$ cat src/rtl/wb_pipe_monitor.sv
// Passive protocol monitor for a pipelined Wishbone B4 slave port.
// Define WB_MON_RMW_EN to allow idle gaps inside CYC (rule 8 off).
module wb_pipe_monitor #(
  parameter int ADDR_W        = 32,
  parameter int DATA_W        = 32,
  parameter int MAX_REQUESTS  = 8,
  parameter int MAX_STALL     = 4,
  parameter int MAX_ACK_DELAY = 8,
  localparam int SEL_W = DATA_W / 8,
  localparam int OUT_W = $clog2(MAX_REQUESTS + 1) + 1
) (
  input  logic              CLK,
  input  logic              RST_N,
  input  logic              CYC_I,
  input  logic              STB_I,
  input  logic              WE_I,
  input  logic [ADDR_W-1:0] ADR_I,
  input  logic [SEL_W-1:0]  SEL_I,
  input  logic [DATA_W-1:0] DAT_I,
  input  logic              STALL_O,
  input  logic              ACK_O,
  input  logic              ERR_O,
  input  logic              clear_i,
  output logic [8:0]        viol_o,
  output logic [3:0]        first_viol_o,
  output logic [OUT_W-1:0]  outstanding_o,
  output logic [15:0]       xact_cnt_o
);

  localparam int CNT_W = $clog2(2 * MAX_REQUESTS + 1);
  localparam int STL_W = $clog2(MAX_STALL + 2);
  localparam int DLY_W = $clog2(MAX_ACK_DELAY + 2);
  localparam logic [CNT_W-1:0] CNT_MAX = CNT_W'(2 * MAX_REQUESTS);
  localparam logic [CNT_W-1:0] REQ_LIM = CNT_W'(MAX_REQUESTS);
  localparam logic [STL_W-1:0] STL_LIM = STL_W'(MAX_STALL);
  localparam logic [DLY_W-1:0] DLY_LIM = DLY_W'(MAX_ACK_DELAY);

  logic              r_pv;
  logic              r_cyc;
  logic              r_stb;
  logic              r_we;
  logic [ADDR_W-1:0] r_adr;
  logic [SEL_W-1:0]  r_sel;
  logic [DATA_W-1:0] r_dat;
  logic              r_stalled;
  logic [CNT_W-1:0]  r_nreqs;
  logic [CNT_W-1:0]  r_nacks;
  logic [STL_W-1:0]  r_stall;
  logic [DLY_W-1:0]  r_wait;
  logic [OUT_W-1:0]  r_out;
  logic [8:0]        r_viol;
  logic [3:0]        r_first;
  logic [15:0]       r_xact;

  logic              w_req;
  logic              w_rsp;
  logic              w_zero;
  logic              w_pend;
  logic [CNT_W-1:0]  w_nreqs_nxt;
  logic [CNT_W-1:0]  w_nacks_nxt;
  logic [CNT_W:0]    w_diff;
  logic [STL_W-1:0]  w_stall_nxt;
  logic [DLY_W-1:0]  w_wait_nxt;
  logic              w_chg;
  logic [8:0]        w_rules;
  logic [3:0]        w_first;
  logic              w_done;

  assign w_req  = CYC_I & STB_I & ~STALL_O;
  assign w_rsp  = ACK_O | ERR_O;
  assign w_zero = (r_nreqs == r_nacks);
  assign w_pend = (r_nreqs > r_nacks);

  // Counters restart after any cycle without CYC and saturate, never wrap.
  always_comb begin
    w_nreqs_nxt = '0;
    w_nacks_nxt = '0;
    if (CYC_I) begin
      w_nreqs_nxt = r_nreqs;
      w_nacks_nxt = r_nacks;
      if (w_req && r_nreqs != CNT_MAX)
        w_nreqs_nxt = r_nreqs + 1'b1;
      if (w_rsp && r_nacks != CNT_MAX)
        w_nacks_nxt = r_nacks + 1'b1;
    end
  end

  assign w_diff = {1'b0, w_nreqs_nxt} - {1'b0, w_nacks_nxt};

  always_comb begin
    w_stall_nxt = '0;
    if (STB_I && STALL_O)
      w_stall_nxt = (r_stall == STL_LIM) ? r_stall
                                         : r_stall + 1'b1;
  end

  always_comb begin
    w_wait_nxt = '0;
    if (CYC_I && !STB_I && !w_rsp && w_pend)
      w_wait_nxt = (r_wait == DLY_LIM) ? r_wait
                                       : r_wait + 1'b1;
  end

  assign w_chg = (STB_I != r_stb) | (ADR_I != r_adr)
               | (SEL_I != r_sel) | (WE_I != r_we)
               | (WE_I & (DAT_I != r_dat));

  always_comb begin
    w_rules    = '0;
    w_rules[0] = STB_I & ~CYC_I;
    w_rules[1] = r_pv & r_stalled & w_chg;
    w_rules[2] = r_pv & r_stb & STB_I & (WE_I != r_we);
    w_rules[3] = STB_I & WE_I & (SEL_I == '0);
    w_rules[4] = (w_rsp & r_pv & ~r_cyc)
               | (w_rsp & w_zero & ~w_req)
               | (ACK_O & ERR_O);
    w_rules[5] = (MAX_STALL != 0) && (w_stall_nxt == STL_LIM);
    w_rules[6] = (MAX_ACK_DELAY != 0) && (w_wait_nxt == DLY_LIM);
    w_rules[7] = (w_req & (r_nreqs == REQ_LIM))
               | (r_nacks > r_nreqs);
`ifdef WB_MON_RMW_EN
    w_rules[8] = 1'b0;
`else
    w_rules[8] = CYC_I & ~STB_I & w_zero;
`endif
  end

  always_comb begin
    w_first = 4'hF;
    for (int i = 8; i >= 0; i--)
      if (w_rules[i]) w_first = 4'(i);
  end

  // A cycle counts only if it closes balanced and raises no new flag.
  assign w_done = r_cyc & ~CYC_I & w_zero & (r_nreqs != '0)
                & ((w_rules & ~r_viol) == '0);

  always_ff @(posedge CLK or negedge RST_N) begin
    if (!RST_N) begin
      r_pv      <= 1'b0;
      r_cyc     <= 1'b0;
      r_stb     <= 1'b0;
      r_we      <= 1'b0;
      r_adr     <= '0;
      r_sel     <= '0;
      r_dat     <= '0;
      r_stalled <= 1'b0;
      r_nreqs   <= '0;
      r_nacks   <= '0;
      r_stall   <= '0;
      r_wait    <= '0;
      r_out     <= '0;
    end else begin
      r_pv      <= 1'b1;
      r_cyc     <= CYC_I;
      r_stb     <= STB_I;
      r_we      <= WE_I;
      r_adr     <= ADR_I;
      r_sel     <= SEL_I;
      r_dat     <= DAT_I;
      r_stalled <= CYC_I & STB_I & STALL_O;
      r_nreqs   <= w_nreqs_nxt;
      r_nacks   <= w_nacks_nxt;
      r_stall   <= w_stall_nxt;
      r_wait    <= w_wait_nxt;
      r_out     <= OUT_W'(w_diff);
    end
  end

  always_ff @(posedge CLK or negedge RST_N) begin
    if (!RST_N) begin
      r_viol  <= '0;
      r_first <= 4'hF;
      r_xact  <= '0;
    end else if (clear_i) begin
      r_viol  <= w_rules;
      r_first <= w_first;
      r_xact  <= '0;
    end else begin
      r_viol <= r_viol | w_rules;
      if (r_first == 4'hF)
        r_first <= w_first;
      if (w_done)
        r_xact <= r_xact + 16'd1;
    end
  end

  assign viol_o        = r_viol;
  assign first_viol_o  = r_first;
  assign outstanding_o = r_out;
  assign xact_cnt_o    = r_xact;

endmodule

$ cat config.mk
export PLATFORM = ihp-sg13g2
export DESIGN_NAME = wb_pipe_monitor
export DESIGN_NICKNAME = d
export VERILOG_FILES = /design/src/rtl/wb_pipe_monitor.sv
export SDC_FILE = /design/constraint.sdc
export NUM_CORES = 1
export LEC_CHECK = 0
export BUFFER_PORTS_ARGS = -buffer_cell sg13g2_buf_2
export CORE_UTILIZATION = 60
export DETAILED_ROUTE_END_ITERATION = 8
export PLACE_DENSITY = 0.88
export SETUP_SLACK_MARGIN = 0.3
export SLEW_MARGIN = 20
export SYNTH_ARGS = -nofsm -noshare
export SYNTH_HDL_FRONTEND = slang
export SYNTH_SLANG_ARGS = --single-unit
$ cat constraint.sdc
create_clock -name CLK -period 4.8 [get_ports CLK]
set_input_delay 0.48 -clock CLK [delete_from_list [all_inputs] [get_ports CLK]]
set_output_delay 0.48 -clock CLK [all_outputs]
set_load 0.1 [all_outputs]
==> impl_metrics.json, run 1 <==
{
  "taps": 0,
  "reg2reg_slack_ps": 2820,
  "setup_viol": 0,
  "synth.area.top_cells": "dfrbpq_1 60%, xor2_1 11%, xnor2_1 3.0%",
  "cts_buffer_depth": 3,
  "synthCells": 504,
  "cts_tree": "done",
  "syn2layout_area_growth_pct": 18.3,
  "final_nets": 755,
  "finalWirelength_um": 18500,
  "avgSynthCellArea_sq_um": 20.2,
  "cp.arrival_ps": 2290,
  "synth-seq-area-share_pct": 59.5,
  "final_cell_count_no_fill": 680,
  "status": "finished, violations left",
  "hold_viol": 0,
  "hp-start": "ADR_I[9]",
  "hold_depth": 1,
  "routed_via_density": 6.00,
  "die_y_um": 165,
  "cts.sink_count": 124,
  "core-area_sq_um": 16700,
  "ys_types": 39,
  "synth_ff_type": "dfrbpq_1",
  "clkTransAtPathRegs_ps": 40,
  "drt-initial-drc-count": 265,
  "grt_max_degree": 17,
  "grt.overflow.total": 0,
  "wire_per_inst_um": 27.3,
  "critPathKind": "in -> reg",
  "port-buffer-count": 110,
  "fillers": 755,
  "drt_pass1_iterations": 4,
  "synth_top_area_share_pct": 59.5,
  "synth_area_leader_cell": "dfrbpq_1",
  "power_leakage_nw": 366,
  "holdCritPathClass": "in -> reg",
  "gp_congestion": 0.511,
  "synth_common_cells": "124 x dfrbpq_1, 74 x xor2_1, 38 x nor2_1",
  "finalCritPeriodShare_pct": 41.6,
  "syn_nets": 581,
  "fin_setup_tns_ps": 0,
  "dpl.hpwl_um": 14500,
  "start_kind": "input port",
  "cts_setup_buffers": 0,
  "htreeDepth": 5,
  "min_to": "r_adr[9]$_DFF_PN0_",
  "drt.antenna.violating_nets": 0,
  "switching_power_w": 0.000453,
  "swShare_pct": 18.5,
  "die_w_um": 165,
  "ff2ff_path_depth": 9,
  "cts.hold.buffers_added": 0,
  "maxCapViolations": 0,
  "syn_area_sq_um": 10200,
  "dp_slack_ps": 2400,
  "dp_cells": 627,
  "r2r-start": "r_adr[24]$_DFF_PN0_",
  "worst_slew_pin_slew_ps": 447,
  "cts_made_buffers": 49,
  "ir_drop_mv": 2.98,
  "relSlewSlack_pct": 82.2,
  "grt_pass1_vias": 4253,
  "remaining_drc_errors": 0,
  "grt_pass1_wl_um": 29100,
  "start_util_pct": 61.0,
  "antenna_found_initial": 0,
  "drive_gt1_share_pct": 25.1,
  "grt_usage_pct": 9.41,
  "rsz0062_at_grt": "no",
  "cp_max_fo": 8,
  "period_needed_ps": 1990,
  "yosys_warnings": 1,
  "p_per_area_nw_per_um2": 203,
  "p_int_w": 0.00200,
  "post-route-util_pct": 72.2,
  "synth_seq_cells": 124,
  "violations": "max-fanout violations",
  "clockPowerShare_pct": 32.3,
  "combPwrFrac_pct": 8.7,
  "power_frac_seq_pct": 58.9,
  "endpoint_kind": "flop",
  "rows": 34,
  "io_pins": 111,
  "clock.fmax_mhz": 501,
  "setup_ws_ps": 2810,
  "vias": 4078,
  "skew_ps": 7.73,
  "insertion_delay_ps": 420,
  "drv_fanout": 1,
  "root_buffer": "buf_4",
  "cts_resized": 0,
  "antenna_cells": 0,
  "rr_endpoint": "xact_cnt_o[13]$_DFFE_PN0P_",
  "yosysMostFrequentCell": "dfrbpq_1",
  "die_area_sq_um": 27400,
  "total_power_w": 0.00245,
  "slew_violations": 0,
  "required_ps": 5100
}
## cell families (layout without fill, tap and decap cells)
| family | after synthesis | after routing | synth area share [%] |
|---|---|---|---|
| AO/OA/AOI/OAI | 35 | 35 | 3.41 |
| XOR/XNOR | 95 | 95 | 13.5 |
| buffers and inverters | 40 | 216 | 3.38 |
| flip-flops | 124 | 124 | 59.5 |
| multiplexers | 11 | 11 | 1.96 |
| other | 1 | 1 | 0.0711 |
| AND/OR/NAND/NOR | 198 | 198 | 18.1 |
## routing by layer
metal   routed length (um)  global-route usage (%)
Metal4                 601                  0.0674
Metal5                   0                       0
Metal3                6880                    12.5
Metal2               11100                    26.7
## stage by stage
stage               hold WS, ps  instance area (sq um)
floorplan                   270                  10200
global placement            279                  11200
detailed placement          292                  11200
CTS                         145                  12100
global route                125                  12100
finish                      160                  12100
## cell type report
class                   instances  area, sq um  area share [%]
repair buffers                138         1200            9.95
clock buffers                  49          856            7.09
clock inverters                 4         21.8           0.180
flip-flops and latches        124         6070            50.3
inverters                      25          136            1.13
tie cells                       1         7.26          0.0601
multi-input cells             339         3780            31.3
## how the worst max path moves through the flow
stage,start,slack (ps),to
global route,STB_I,2650,xact_cnt_o[13]$_DFFE_PN0P_
CTS,STB_I,2800,xact_cnt_o[13]$_DFFE_PN0P_
global placement,STB_I,2510,xact_cnt_o[13]$_DFFE_PN0P_
detailed placement,STB_I,2400,xact_cnt_o[13]$_DFFE_PN0P_
floorplan,STB_I,2950,xact_cnt_o[13]$_DFFE_PN0P_
finish,STB_I,2810,xact_cnt_o[13]$_DFFE_PN0P_
## critical path: stages
cell,delay [ps]
buf_2,80
buf_1,150
nand3b_1,260
nand2_2,80
nor3_1,60
nor4_2,290
nor2_2,130
or4_1,310
buf_1,160
nor3_2,120
mux2_1,190
## cell usage in the layout (no fill, tap or decap), drive strengths merged
cell type	count
nor3	15
buf	187
dfrbpq	124
nand3	10
mux2	11
nor2	41
nand4	8
a221oi	3
a22oi	5
or3	1
or2	7
nor4	24
and3	2
nand2b	15
nor2b	28
xor2	74
nand3b	5
and4	2
and2	12
xnor2	21
o21ai	17
a21oi	10
inv	29
nand2	24
tiehi	1
or4	4
## state kept, by name, summed over array words and instances, names as in the netlist
register	flops
r_dat	32
outstanding_o	5
viol_o	9
r_adr	32
r_wait	4
r_cyc	1
r_nacks	5
r_we	1
r_pv	1
first_viol_o	4
r_stb	1
r_sel	4
xact_cnt_o	16
r_stalled	1
r_stall	3
r_nreqs	5
## power groups by stage
| stage | clock network [W] | logic [W] | registers [W] |
|---|---|---|---|
| 6_report | 0.000792 | 0.000214 | 0.00145 |
| 5_1_grt | 0.000850 | 0.000230 | 0.00145 |
| 4_1_cts | 0.000799 | 0.000215 | 0.00145 |
| 3_5_place_dp | 0 | 0.000214 | 0.00146 |
| 3_3_place_gp | 0 | 0.000206 | 0.00146 |
| 2_1_floorplan | 0 | 0.0000942 | 0.00150 |
(Power assumes the default switching activity.)
==> run 2: changes to the inputs <==
Settings changed: CORE_UTILIZATION 60 to 50, PLACE_DENSITY 0.88 to 0.78.
Clock period 4.8 ns to 1.7 ns, I/O delays scaled along.
==> impl_metrics.json, run 2 (synthesized netlist as in run 1, its figures left out) <==
{
  "die_w_um": 178,
  "maxCapViolations": 0,
  "die_area_sq_um": 31600,
  "crit_slowest_cell": "or4_1",
  "dp_cells": 656,
  "grt_pass1_wl_um": 33100,
  "start_util_pct": 51.2,
  "hold_viol": 0,
  "syn2layout_area_growth_pct": 41.7,
  "clkTransAtPathRegs_ps": 20,
  "post-route-util_pct": 72.5,
  "rows": 37,
  "period_needed_ps": 1740,
  "antenna_cells": 0,
  "cp-endpoint": "xact_cnt_o[15]$_DFFE_PN0P_",
  "vias": 4452,
  "cts_made_buffers": 49,
  "grt_pass1_vias": 4759,
  "metal2_length_um": 12800,
  "max_stage_delay_ps": 250,
  "finalCritPeriodShare_pct": 103,
  "critPathLaunch": "r_sel[0]$_DFF_PN0_",
  "whs_ps": 22.8,
  "final_cell_mix": "118 x buf_2, 116 x dfrbpq_1, 74 x xor2_1",
  "gp_congestion": 0.513,
  "finalInstanceArea_sq_um": 14500,
  "io_pins": 111,
  "wire_per_inst_um": 26.6,
  "drt.antenna.violating_nets": 0,
  "reg2reg_slack_ps": -40,
  "violations": "max-fanout violations, negative setup slack",
  "cts.sink_count": 124,
  "final_nets": 871,
  "critPathKind": "reg -> reg",
  "ff2ff_path_depth": 10,
  "clock.fmax_mhz": 573,
  "highest_layer": "Metal4",
  "port-buffer-count": 110,
  "taps": 0,
  "drv_fanout": 1,
  "drt_pass1_iterations": 4,
  "rr_endpoint": "xact_cnt_o[15]$_DFFE_PN0P_",
  "relSlewSlack_pct": 89.6,
  "cts_tree": "done",
  "skew_ps": 9.91,
  "p_per_area_nw_per_um2": 609,
  "rsz0062_at_grt": "yes",
  "placed_cell_area_sq_um": 11400,
  "mostFrequentLayoutCell": "buf_2",
  "slew_violations": 0,
  "dp_slack_ps": -161,
  "routed-wl-metal4_um": 315,
  "setup_ws_ps": -44.9,
  "routed_via_density": 5.57,
  "endpoint_kind": "flop",
  "cts_buffer_depth": 3,
  "grt.overflow.total": 0,
  "antenna_found_initial": 0,
  "htreeDepth": 5,
  "insertion_delay_ps": 370,
  "route.metal3.wl_um": 8170,
  "crit_chain": "xor2_1, nor4_2, nand4_1, nor3_1, buf_2, a21oi_2, or4_1, buf_2, or3_1, a21oi_1",
  "status": "finished, violations left",
  "r2r-start": "r_sel[0]$_DFF_PN0_",
  "start_kind": "flop",
  "root_buffer": "buf_8",
  "cp_max_fo": 5,
  "setup_viol": 5,
  "die_y_um": 178,
  "required_ps": 1940,
  "crit_top_cell": "buf_2",
  "worst_slew_pin_slew_ps": 262,
  "finalWirelength_um": 21300,
  "cp.arrival_ps": 1990,
  "core-area_sq_um": 19900,
  "grt_max_degree": 17,
  "holdCritPathClass": "in -> reg",
  "dpl.hpwl_um": 14200,
  "remaining_drc_errors": 0,
  "drt-initial-drc-count": 228,
  "power_leakage_nw": 481,
  "drive_gt1_share_pct": 26.3,
  "ir_drop_mv": 7.94,
  "final_cell_count_no_fill": 799,
  "grt_usage_pct": 9.21
}
-- run 2: cell count changes in the layout (fill, tap and decap cells not counted), moves of 16 or more --
| cell | change |
|---|---|
| dlygate4sd3_1 | +70 |
| buf_16 | +16 |
| buf_4 | -33 |
| buf_8 | +19 |
| buf_1 | +39 |
-- run 2: power breakdown --
part	switching (W)	internal, W
logic	0.000435	0.000317
registers	0.0000457	0.00405
clock network	0.00115	0.00281
-- run 2: final cells by class --
class	count	area, sq um
clock buffer	52	1530
clock inverter	4	21.8
fill	810	5480
inverter	25	136
multi-input combinational	339	3950
sequential	124	6090
tie	1	7.26
timing repair buffer	254	2730
-- run 2: repair_timing --
item                                    in CTS  in global routing
setup buffers                               11                  6
hold endpoints to repair                    70                  0
gates resized for setup                     10                 17
hold buffers                                70                  0
pin swaps                                    9                 15
endpoints found under the setup margin      22                 24
-- run 2: worst min-delay path by stage --
stage                         start                  end  slack, ps  cells past startpoint
final                          WE_I       r_we$_DFF_PN0_         20                      2
after global routing           WE_I       r_we$_DFF_PN0_         10                      2
after CTS                      WE_I       r_we$_DFF_PN0_          8                      2
after detailed placement  DAT_I[21]  r_dat[21]$_DFF_PN0_        270                      1
after global placement    DAT_I[15]  r_dat[15]$_DFF_PN0_        270                      1
after floorplan            ADR_I[0]   r_adr[0]$_DFF_PN0_        200                      0
-- run 2: critical path, delay by kind of cell, from the launching register on --
kind / cells / cell delay (ps)
and+or+nand+nor: 5 / 930
xor gates and xnor gates: 1 / 130
buffers and inverters: 2 / 240
AOI/OAI and AO/OA: 2 / 140
DFF: 1 / 170
-- run 2: metal layers --
layer   vias up  global-route usage, %
Metal5        -                      0
Metal4        0                  0.128
Metal3       65                   12.6
Metal2     2020                   25.6
Metal1     2367                      -
-- run 2: metrics by stage --
stage | total power, W | TNS [ps]
after global routing | 0.00905 | -1440
after detailed placement | 0.00473 | -1220
after floorplan | 0.00450 | 0
after global placement | 0.00471 | -1170
after CTS | 0.00878 | 0
final | 0.00880 | -175
==> run 3: changes to the inputs <==
Settings changed: CORE_MARGIN set to 24.
==> impl_metrics.json, run 3 (synthesized netlist as in run 1, its figures left out) <==
{
  "path_buf_inv": 2,
  "routed_via_density": 5.67,
  "cts_made_buffers": 49,
  "setup_ws_ps": 87.5,
  "final_cell_mix": "119 x buf_2, 115 x dfrbpq_1, 74 x xor2_1",
  "dpl.hpwl_um": 14900,
  "drt_pass1_iterations": 4,
  "die_y_um": 191,
  "endpoint_kind": "flop",
  "gp_congestion": 0.534,
  "cpLargestDelayFamily": "simple AND/OR/NAND/NOR gates",
  "post-route-util_pct": 72.5,
  "drv_fanout": 1,
  "finalWirelength_um": 21800,
  "drive_gt1_share_pct": 27.6,
  "taps": 0,
  "max_stage_delay_ps": 190,
  "finalCritPeriodShare_pct": 94.9,
  "grt_pass1_wl_um": 33800,
  "start_util_pct": 51.2,
  "cts_buffer_depth": 3,
  "start_kind": "flop",
  "port-buffer-count": 110,
  "cp_max_fo": 4,
  "grt_usage_pct": 8.17,
  "rows": 37,
  "drt-initial-drc-count": 236,
  "required_ps": 1940,
  "critPathKind": "reg -> reg",
  "finalInstanceArea_sq_um": 14500,
  "setup_viol": 0,
  "cp.arrival_ps": 1850,
  "cts_tree": "done",
  "multi_input_area_sq_um": 3980,
  "power_leakage_nw": 482,
  "vias": 4483,
  "regArea_sq_um": 6090,
  "final_nets": 862,
  "worst_slew_pin_slew_ps": 240,
  "maxCapViolations": 0,
  "grt_max_degree": 17,
  "root_buffer": "buf_8",
  "core-area_sq_um": 19900,
  "grt.overflow.total": 0,
  "whs_ps": 19.1,
  "status": "finished, violations left",
  "crit_chain": "xor2_1, nor4_2, nand4_1, o21ai_1, buf_2, a21oi_2, or4_1, buf_4, nor3_2, mux2_1",
  "clock.fmax_mhz": 620,
  "syn2layout_area_growth_pct": 41.7,
  "wire_per_inst_um": 27.5,
  "remaining_drc_errors": 0,
  "holdCritPathClass": "in -> reg",
  "slew_violations": 0,
  "fillers": 809,
  "io_pins": 111,
  "cts.sink_count": 124,
  "relSlewSlack_pct": 90.4,
  "dp_slack_ps": -124,
  "grt_pass1_vias": 4734,
  "p_per_area_nw_per_um2": 606,
  "skew_ps": 6.05,
  "antenna_found_initial": 0,
  "die_area_sq_um": 36400,
  "ir_drop_mv": 7.45,
  "drt.antenna.violating_nets": 0,
  "period_needed_ps": 1610,
  "crit_slowest_cell": "or4_1",
  "total_power_w": 0.00877,
  "rsz0062_at_grt": "yes",
  "clkTransAtPathRegs_ps": 20,
  "mostFrequentLayoutCell": "buf_2",
  "antenna_cells": 0,
  "violations": "max-fanout violations",
  "insertion_delay_ps": 360,
  "placed_cell_area_sq_um": 11400,
  "die_w_um": 191,
  "hold_viol": 0,
  "htreeDepth": 5
}
==> run 3: path summary, 6_finish.rpt <==
path / cells past startpoint / endpoint / slack, ps / startpoint
max in group asynchronous: 4 / xact_cnt_o[13]$_DFFE_PN0P_ / 1110 / RST_N
hold / removal: 2 / r_we$_DFF_PN0_ / 20 / WE_I
setup / recovery: 10 / xact_cnt_o[13]$_DFFE_PN0P_ / 90 / r_dat[22]$_DFF_PN0_
min in group asynchronous: 2 / outstanding_o[1]$_DFF_PN0_ / 210 / RST_N
hold reg to reg: 2 / viol_o[8]$_DFF_PN0_ / 300 / viol_o[8]$_DFF_PN0_
setup reg to reg: 10 / xact_cnt_o[13]$_DFFE_PN0P_ / 90 / r_dat[22]$_DFF_PN0_
==> run 3: cell type report <==
type	count	share of cell area, %
clock inverter	4	0.151
tie	1	0.0502
inverter	25	0.941
sequential	124	42.1
timing repair buffer	245	18.6
clock buffer	52	10.6
multi-input combinational	339	27.5
==> run 3: metrics by stage <==
step,std cells,setup TNS (ps)
final,790,0
after global routing,790,-92.3
after CTS,785,0
after detailed placement,654,-1010
after global placement,654,-917
after floorplan,504,0
==> run 3: layer usage <==
layer	global-route usage, %	wire, um	up-vias
Metal2	22.8	12900	2074
Metal4	0	440	0
Metal3	11.3	8420	60
Metal5	0	0	-
Metal1	-	-	2349
==> run 3: report_power, final <==
| part | switching, W | internal (W) |
|---|---|---|
| registers | 0.0000453 | 0.00405 |
| clock network | 0.00111 | 0.00281 |
| logic | 0.000440 | 0.000320 |
| total | 0.00159 | 0.00717 |
==> run 3: repair_timing <==
action	CTS	global route
resized for setup	13	21
pin swaps	10	19
setup buffers	4	5
hold endpoints to repair	72	0
hold buffers	71	0
endpoints found under the setup margin	22	23
